## src/rtl/adc_fill_pkg.sv

```systemverilog
// Shared types and defaults for the multi-channel ADC fill tracker.
package adc_fill_pkg;

    // Fill FSM: waiting for the first channel, or gathering the rest.
    typedef enum logic [0:0] {
        IDLE    = 1'b0,
        COLLECT = 1'b1
    } state_e;

    localparam int DEF_WIDTH       = 24;
    localparam int DEF_N_CH        = 5;
    localparam int DEF_TIMEOUT     = 1024;
    localparam int DEF_SYNC_STAGES = 2;

    // Bits needed for a skew timer that counts from 1 up to TIMEOUT inclusive.
    function automatic int timer_width(input int timeout);
        return $clog2(timeout + 32'sd1);
    endfunction

endpackage

```

## src/rtl/adc_sync_bit.sv

```systemverilog
// Multi-flop synchroniser for a single slow-control level signal.
module adc_sync_bit #(
    parameter int STAGES = 2
) (
    input  logic clk,
    input  logic rst_n,
    input  logic d,
    output logic q
);

    logic [STAGES-1:0] chain_q;
    logic [STAGES-1:0] chain_d;

    // Shift the asynchronous input one stage further along the chain.
    always_comb begin
        chain_d = {chain_q[STAGES-2:0], d};
    end

    // Chain flops clear to 0 so a reset never looks like an init request.
    always_ff @(posedge clk or negedge rst_n) begin
        if (!rst_n) begin
            chain_q <= '0;
        end else begin
            chain_q <= chain_d;
        end
    end

    assign q = chain_q[STAGES-1];

endmodule

```

## src/rtl/adc_fill_tracker.sv

```systemverilog
// Tracks the run fill number across several ADC channels. A fill closes when
// every enabled channel has reported done, or when the skew timer measured
// from the first done of the fill expires; closing emits a one-cycle strobe
// with the fill number and the mask of channels that never reported.
module adc_fill_tracker
    import adc_fill_pkg::*;
#(
    parameter int WIDTH       = DEF_WIDTH,
    parameter int N_CH        = DEF_N_CH,
    parameter int TIMEOUT     = DEF_TIMEOUT,
    parameter int SYNC_STAGES = DEF_SYNC_STAGES
) (
    input  logic             clk,
    input  logic             rst_n,
    input  logic             init,
    input  logic [WIDTH-1:0] initial_fill_num,
    input  logic [N_CH-1:0]  ch_enable,
    input  logic [N_CH-1:0]  ch_done,
    output logic [WIDTH-1:0] fill_num,
    output logic             fill_valid,
    output logic [WIDTH-1:0] fill_valid_num,
    output logic [N_CH-1:0]  fill_missing,
    output logic [N_CH-1:0]  err_overrun,
    output logic             err_timeout,
    output logic             wrap
);

    localparam int              TW          = timer_width(TIMEOUT);
    localparam logic [TW-1:0]   TIMER_LIMIT = TW'(TIMEOUT);
    localparam logic [TW-1:0]   TIMER_ONE   = TW'(32'd1);
    localparam logic [WIDTH-1:0] FILL_ONE   = WIDTH'(32'd1);

    // Synchronised init level
    logic init_sync_s;

    // State and datapath registers
    state_e           state_q,          state_d;
    logic [WIDTH-1:0] fill_num_q,       fill_num_d;
    logic [N_CH-1:0]  en_mask_q,        en_mask_d;
    logic [N_CH-1:0]  pending_q,        pending_d;
    logic [TW-1:0]    timer_q,          timer_d;
    logic             fill_valid_q,     fill_valid_d;
    logic [WIDTH-1:0] fill_valid_num_q, fill_valid_num_d;
    logic [N_CH-1:0]  fill_missing_q,   fill_missing_d;
    logic [N_CH-1:0]  err_overrun_q,    err_overrun_d;
    logic             err_timeout_q,    err_timeout_d;
    logic             wrap_q,           wrap_d;

    // Per-cycle helpers
    logic [N_CH-1:0]  new_s;            // enabled channels reporting this cycle
    logic [N_CH-1:0]  seen_s;           // channels reported so far including this cycle
    logic [N_CH-1:0]  dup_s;            // channels reporting a second time in this fill
    logic             close_s;          // fill closes at this edge
    logic [N_CH-1:0]  close_missing_s;  // missing mask reported with the close

    adc_sync_bit #(
        .STAGES (SYNC_STAGES)
    ) u_init_sync (
        .clk   (clk),
        .rst_n (rst_n),
        .d     (init),
        .q     (init_sync_s)
    );

    // Mask incoming done pulses to the participating channels and merge with pending.
    always_comb begin
        new_s  = ch_done & en_mask_q;
        seen_s = pending_q | new_s;
        dup_s  = pending_q & new_s;
    end

    // Fill FSM next-state, datapath next values and completion outputs.
    always_comb begin
        state_d          = state_q;
        fill_num_d       = fill_num_q;
        en_mask_d        = en_mask_q;
        pending_d        = pending_q;
        timer_d          = timer_q;
        fill_valid_d     = 1'b0;
        fill_valid_num_d = fill_valid_num_q;
        fill_missing_d   = fill_missing_q;
        err_overrun_d    = err_overrun_q;
        err_timeout_d    = err_timeout_q;
        wrap_d           = 1'b0;
        close_s          = 1'b0;
        close_missing_s  = '0;

        if (init_sync_s) begin
            // Reload wins over everything; any partial fill is dropped silently.
            fill_num_d    = initial_fill_num;
            en_mask_d     = ch_enable;
            pending_d     = '0;
            timer_d       = '0;
            err_overrun_d = '0;
            err_timeout_d = 1'b0;
            state_d       = IDLE;
        end else begin
            case (state_q)
                IDLE: begin
                    if (new_s != '0) begin
                        if (new_s == en_mask_q) begin
                            // All enabled channels arrived together: no dwell in COLLECT.
                            close_s = 1'b1;
                        end else begin
                            pending_d = new_s;
                            timer_d   = TIMER_ONE;
                            state_d   = COLLECT;
                        end
                    end else begin
                        state_d = IDLE;
                    end
                end

                COLLECT: begin
                    // A repeat report is flagged and otherwise dropped.
                    err_overrun_d = err_overrun_q | dup_s;
                    if (seen_s == en_mask_q) begin
                        close_s = 1'b1;
                    end else if (timer_q == TIMER_LIMIT) begin
                        close_s         = 1'b1;
                        close_missing_s = en_mask_q & ~seen_s;
                        err_timeout_d   = 1'b1;
                    end else begin
                        pending_d = seen_s;
                        timer_d   = timer_q + TIMER_ONE;
                    end
                end

                default: begin
                    state_d   = IDLE;
                    pending_d = '0;
                    timer_d   = '0;
                end
            endcase

            if (close_s) begin
                fill_valid_d     = 1'b1;
                fill_valid_num_d = fill_num_q;
                fill_missing_d   = close_missing_s;
                fill_num_d       = fill_num_q + FILL_ONE;
                wrap_d           = &fill_num_q;
                pending_d        = '0;
                timer_d          = '0;
                state_d          = IDLE;
            end else begin
                fill_valid_num_d = fill_valid_num_q;
            end
        end
    end

    // FSM state register.
    always_ff @(posedge clk or negedge rst_n) begin
        if (!rst_n) begin
            state_q <= IDLE;
        end else begin
            state_q <= state_d;
        end
    end

    // Datapath and output registers.
    always_ff @(posedge clk or negedge rst_n) begin
        if (!rst_n) begin
            fill_num_q       <= '0;
            en_mask_q        <= '0;
            pending_q        <= '0;
            timer_q          <= '0;
            fill_valid_q     <= 1'b0;
            fill_valid_num_q <= '0;
            fill_missing_q   <= '0;
            err_overrun_q    <= '0;
            err_timeout_q    <= 1'b0;
            wrap_q           <= 1'b0;
        end else begin
            fill_num_q       <= fill_num_d;
            en_mask_q        <= en_mask_d;
            pending_q        <= pending_d;
            timer_q          <= timer_d;
            fill_valid_q     <= fill_valid_d;
            fill_valid_num_q <= fill_valid_num_d;
            fill_missing_q   <= fill_missing_d;
            err_overrun_q    <= err_overrun_d;
            err_timeout_q    <= err_timeout_d;
            wrap_q           <= wrap_d;
        end
    end

    assign fill_num       = fill_num_q;
    assign fill_valid     = fill_valid_q;
    assign fill_valid_num = fill_valid_num_q;
    assign fill_missing   = fill_missing_q;
    assign err_overrun    = err_overrun_q;
    assign err_timeout    = err_timeout_q;
    assign wrap           = wrap_q;

endmodule

```

## config.mk

```make
export PLATFORM = ihp-sg13g2
export DESIGN_NAME = adc_fill_tracker
export DESIGN_NICKNAME = d
export VERILOG_FILES = /design/src/rtl/adc_fill_pkg.sv /design/src/rtl/adc_sync_bit.sv /design/src/rtl/adc_fill_tracker.sv
export SDC_FILE = /design/constraint.sdc
export NUM_CORES = 1
export LEC_CHECK = 0
export ABC_AREA = 1
export BUFFER_PORTS_ARGS = -buffer_cell sg13g2_buf_2
export CORE_MARGIN = 22
export CORE_UTILIZATION = 40
export CTS_BUF_LIST = sg13g2_buf_16
export CTS_CLUSTER_DIAMETER = 40
export DETAILED_ROUTE_END_ITERATION = 7
export GPL_ROUTABILITY_DRIVEN = 0
export GPL_TIMING_DRIVEN = 1
export PLACE_DENSITY = 0.64
export SLEW_MARGIN = 20
export SYNTH_ARGS = -nofsm -noshare
export SYNTH_HDL_FRONTEND = slang
export SYNTH_SLANG_ARGS = --single-unit
```

## constraint.sdc

```tcl
create_clock -name clk -period 1.71 [get_ports clk]
set_input_delay 0 -clock clk [delete_from_list [all_inputs] [get_ports clk]]
set_output_delay 0 -clock clk [all_outputs]
set_load 0.02 [all_outputs]
```

==> reports/qor.yml, run 1 <==
worst_setup_path:
  cp_data_arrival_time_ns: 1.79
  required_ns: 1.80
  crit_fanout: 4
  ff2ff_setup_slack_ns: 0.01
  r2r-start: "fill_num[1]"
  startpoint_type: "register"
  end_kind: "register"
  worstSetupPathType: "register to register"
  crit_end: "fill_num[23]"
  worstSetupStartpoint: "fill_num[1]"
  r2r_end: "fill_num[23]"
  reg2reg_depth: 11
logic_synthesis:
  seq_area_frac_synth: 0.574
  synth_fp_nets: 487
  synthXorXnorAreaFrac: 0.0120
  ys_types: 26
  synth_compound_area_frac: 0.121
  synthesis.area_um2: 7260
  synth_cells: 450
  yosys_warnings: 1
  synth-seq-cells: 85
  synth_comb_area_leader: "simple AND/OR/NAND/NOR gates"
  synth-simple-area-share: 0.215
  synthMuxAreaShare: 0.0125
  syn_area_per_cell_um2: 16.1
detailed_routing:
  drt_iter0_drc: 118
  viasPerCell: 5.71
  drc: 0
  avgRoutedWirePerCell_um: 25.7
  wl_um: 16400
  vias: 3633
  dr.pass1.iters: 4
  ant_nets: 0
sta:
  hold_violations: 0
  fin_crit_sh: 0.994
  finClkSkew_ns: 0.00495
  rsz0062_at_grt: "yes"
  hold_slack_ns: 0.00998
  timing.fmax_mhz: 589
  setup_viol: 0
  relSlewSlack: 0.906
  period_minus_slack_ns: 1.70
  finalMaxSlewViolations: 0
  worst_pin_slew_ns: 0.236
  drv_fanout: 1
global_route:
  grt_max_degree: 17
  grt_overflow_total: 0
  track_usage: 0.0702
  first_global_vias: 3836
  antenna_found_initial: 0
  grt_pass1_wl_um: 25200
clock_tree:
  clock_path_buffers: 2
  htreeDepth: 4
  clk_pin_slew_ns: 0.02
  clkLatencyLatePin_ns: 0.21
  numCtsBuffers: 17
  cts.sinks: 85
  cts_tree: "done"
  cts-root-buf: "buf_16"
layout:
  layout-drive-gt1-share: 0.217
  antenna_cells: 0
  mostFrequentLayoutCells: "104 x buf_2, 81 x dfrbpq_1, 75 x nand2_1"
  layout_commonest_cell: "buf_2"
  n_fill_cell: 1025
  multi_input_area_um2: 2630
  nets: 664
  seqCellArea_um2: 4170
  area_growth_pct: 32.7
  design_area_um2: 9640
floorplanning:
  rows: 35
  ioPinCount: 98
  die-area_um2: 31900
  fp.dieH_um: 179
  core_region_area_um2: 17800
  initial_core_util: 0.408
  die_w_um: 179
  n_tap_cell: 0
pwr:
  p_per_area_nw_per_um2: 687
  p_leak_nw: 568
  peakVddDrop_mv: 10.4
placed_design:
  place_area_um2: 8390
  io_buffers: 97
  dp_hpwl_um: 12800
outcome:
  status: "complete, but fails checks"
  violations: "fanout limit"
run:
  maxCapViolCount: 0
worst_hold_path:
  holdCritPathClass: "input port to register"
==> synth_stat cells (all sizes together) <==
master / n / share of area
a21o: 7 / 0.012
a21oi: 19 / 0.024
a221oi: 1 / 0.0020
a22oi: 19 / 0.028
and3: 1 / 0.0017
buf: 17 / 0.019
dfrbpq: 85 / 0.57
inv: 61 / 0.046
mux2: 5 / 0.012
nand2: 76 / 0.076
nand2b: 5 / 0.0062
nand3: 26 / 0.032
nand3b: 3 / 0.0052
nand4: 9 / 0.013
nor2: 38 / 0.038
nor2b: 4 / 0.0050
nor3: 19 / 0.029
nor4: 4 / 0.0060
o21ai: 44 / 0.055
or2: 1 / 0.0015
xnor2: 6 / 0.012
==> flip-flops by register name, indices dropped and copies added (netlist names), 2 cells and up <==
name	count
en_mask_q	5
err_overrun	5
fill_missing	5
fill_num	24
fill_valid_num	24
pending_q	5
timer_q	11
u_init_sync.chain_q	2
==> what timing repair did <==
action                                  in CTS  in global routing
gates resized for setup                      0                 11
setup buffers                                0                  5
hold buffers                                21                  0
endpoints found under the hold margin       21                  0
endpoints found under the setup margin       0                 15
==> metrics by stage <==
stage	total power [W]	instances	setup TNS [ns]	util	setup WS, ns
floorplan	0.00397	450	0	-	0.0236
detailed placement	0.00450	582	0	0.472	0.0281
finish	0.00662	636	0	0.542	0.0109
global placement	0.00448	582	0	0.472	0.0840
global route	0.00688	636	-0.928	0.542	-0.171
CTS	0.00666	631	0	0.538	0.0126
==> final cells by class <==
type,instances,share of cell area
Clock buffer,17,0.0800
Clock inverter,11,0.00621
Sequential cell,85,0.433
Inverter,61,0.0348
Timing Repair Buffer,175,0.174
Multi-Input combinational cell,287,0.273
==> power breakdown <==
part	switching, W	internal (W)
clock	0.000659	0.00145
sequential	0.000178	0.00323
combinational	0.000651	0.000446
total	0.00149	0.00513
==> critical path, stage by stage (launching register included) <==
cell and delay, ns:
dfrbpq_2 0.19, nand2_2 0.07, nor3_2 0.12, nand4_1 0.17, nor3_2 0.16, nand3_1 0.16
nor3_2 0.11, nand3_1 0.14, nor3_2 0.17, nand3_1 0.16, nand2_1 0.06, nand3_1 0.06
==> logic make-up (layout without fill, tap and decap cells) <==
kind of cell / count (synthesis) / after routing
DFF: 85 / 85
muxes: 5 / 5
and+or+nand+nor: 186 / 186
buffers and inverters: 78 / 264
AOI/OAI and AO/OA: 90 / 90
xor gates and xnor gates: 6 / 6
==> worst min path at each step <==
stage,from,endpoint,cells past startpoint
CTS,initial_fill_num[4],fill_num[4],3
finish,initial_fill_num[20],fill_num[20],3
detailed placement,init,u_init_sync.chain_q[0],1
global placement,init,u_init_sync.chain_q[0],1
global route,initial_fill_num[22],fill_num[22],3
floorplan,init,u_init_sync.chain_q[0],0
==> per-layer routing <==
metal,track usage,up-vias,wire (um)
Metal3,0.112,54,7410
Metal1,-,1936,-
Metal2,0.177,1643,8680
Metal5,0,-,0
Metal4,0,0,266
(Power assumes the default switching activity.)
==> inputs of run 2 (changes only) <==
CORE_UTILIZATION = 38   (was 40)
PLACE_DENSITY = 0.62   (was 0.64)
TNS_END_PERCENT = 1   (was not set)
==> reports/qor.yml, run 2 (synthesis results as in run 1) <==
layout:
  layout_commonest_cell: "buf_2"
  layout-drive-gt1-share: 0.221  # +0.00386
  n_fill_cell: 1090  # +6.3%
  design_area_um2: 9760  # +1.3%
  seqCellArea_um2: 4170  # about the same
  mostFrequentLayoutCells: "105 x buf_2, 82 x dfrbpq_1, 74 x nand2_1"
  antenna_cells: 0  # unchanged
  area_growth_pct: 34.5
  nets: 671  # +1.1%
  post-route-util: 0.521  # -0.0212
  multi_input_area_um2: 2650  # +0.69%
  final_cells: 643  # +1.1%
placed_design:
  place_inst: 578  # -0.69%
  place_area_um2: 8380  # -0.17%
  dp_hpwl_um: 12600  # -1.5%
  io_buffers: 97  # unchanged
  dp_slack_ns: 0.0645  # +0.0364 ns
floorplanning:
  fp.dieH_um: 182  # +2.0%
  n_tap_cell: 0  # unchanged
  initial_core_util: 0.387  # -0.0210
  rows: 36  # +2.9%
  die-area_um2: 33200  # +4.0%
  core_region_area_um2: 18700  # +5.4%
  ioPinCount: 98  # unchanged
  die_w_um: 182  # +2.0%
clock_tree:
  clkLatencyLatePin_ns: 0.22  # about the same
  clock_path_buffers: 2  # unchanged
  cts-root-buf: "buf_16"
  htreeDepth: 4  # unchanged
  clk_pin_slew_ns: 0.02  # about the same
  numCtsBuffers: 17  # unchanged
  cts.sinks: 85  # unchanged
  cts_tree: "done"
worst_setup_path:
  required_ns: 1.79  # about the same
  reg2reg_depth: 11  # unchanged
  cp_data_arrival_time_ns: 1.77  # -0.02 ns
  end_kind: "register"
  startpoint_type: "register"
  worstSetupStartpoint: "fill_num[0]"
  ff2ff_setup_slack_ns: 0.02  # about the same
  r2r_end: "fill_num[23]"
  r2r-start: "fill_num[0]"
  crit_end: "fill_num[23]"
  worstSetupPathType: "register to register"
  crit_fanout: 4  # unchanged
detailed_routing:
  vias: 3731  # +2.7%
  wl_um: 16300  # -0.35%
  metal4_length_um: 329  # +24%
  ant_nets: 0  # unchanged
  avgRoutedWirePerCell_um: 25.3  # -1.4%
  drc: 0  # unchanged
  routed-wl-metal3_um: 7190  # -3.0%
  drt_iter0_drc: 223  # +89%
  dr.pass1.iters: 4  # unchanged
  wl_metal2_um: 8780  # +1.1%
  viasPerCell: 5.80  # +1.6%
pwr:
  peakVddDrop_mv: 24.3  # +130%
  p_per_area_nw_per_um2: 676  # -1.5%
  p_leak_nw: 623  # +9.7%
run:
  maxCapViolCount: 0  # unchanged
outcome:
  status: "complete, but fails checks"
  violations: "fanout limit"
sta:
  setup_ws_ns: 0.0166  # +0.00571 ns
  relSlewSlack: 0.904  # -0.00152
  finalMaxSlewViolations: 0  # unchanged
  hold_violations: 0  # unchanged
  period_minus_slack_ns: 1.69  # -0.00571 ns
  rsz0062_at_grt: "yes"
  timing.fmax_mhz: 591  # +0.34%
  worst_pin_slew_ns: 0.240  # +0.00380 ns
  fin_crit_sh: 0.990  # -0.00334
  hold_slack_ns: 0.0187  # +0.00876 ns
  setup_viol: 0  # unchanged
  finClkSkew_ns: 0.0206  # +0.0156 ns
  drv_fanout: 1  # unchanged
worst_hold_path:
  holdCritPathClass: "input port to asynchronous set/reset pin"
global_route:
  antenna_found_initial: 0  # unchanged
  grt_pass1_wl_um: 24900  # -1.0%
  track_usage: 0.0661  # -0.00411
  grt_max_degree: 17  # unchanged
  first_global_vias: 3780  # -1.5%
  grt_overflow_total: 0  # unchanged
-- run 2: final cells by class --
cell class	count	area share
multi-input cells	287	0.271
flip-flops and latches	85	0.427
clock buffers	17	0.0790
clock inverters	11	0.00613
repair buffers	182	0.182
inverters	61	0.0346
-- run 2: metal layers --
| metal | track usage | part of all wire |
|---|---|---|
| Metal2 | 0.167 | 0.54 |
| Metal3 | 0.105 | 0.44 |
| Metal4 | 0 | 0.020 |
| Metal5 | 0 | 0 |
-- run 2: worst min-delay path by stage --
stage	startpoint	to	slack, ns	cells past startpoint
after CTS	initial_fill_num[22]	fill_num[22]	0.002	3
after global routing	rst_n	timer_q[4]	0.02	1
after global placement	init	u_init_sync.chain_q[0]	0.09	1
after floorplan	init	u_init_sync.chain_q[0]	0.03	0
after detailed placement	init	u_init_sync.chain_q[0]	0.1	1
final	rst_n	timer_q[4]	0.02	1
-- run 2: what timing repair did --
item                                    4_1_cts  5_1_grt
setup buffers                                 0        9
endpoints found under the setup margin        0       14
endpoints found under the hold margin        27        1
hold buffers                                 27        1
gates resized for setup                       0        9
-- run 2: critical path: stages (launching register included) --
cell	delay, ns
dfrbpq_2	0.19
nand2_2	0.07
nor3_2	0.13
nand4_1	0.18
nor3_2	0.16
nand3_1	0.15
nor3_2	0.09
nand3_1	0.13
nor3_2	0.15
nand3_1	0.15
nand2_1	0.06
nand3_1	0.07
-- run 2: metrics by stage --
step / setup TNS [ns] / power (W)
5_1_grt: -0.980 / 0.00687
2_1_floorplan: 0 / 0.00397
6_report: 0 / 0.00660
3_5_place_dp: 0 / 0.00450
3_3_place_gp: 0 / 0.00449
4_1_cts: 0 / 0.00666
-- run 2: where the power goes --
part / total (W) / switching (W) / internal [W]
Clock: 0.00210 / 0.000648 / 0.00145
Combinational: 0.00110 / 0.000652 / 0.000447
Sequential: 0.00340 / 0.000174 / 0.00323
Total: 0.00660 / 0.00147 / 0.00513
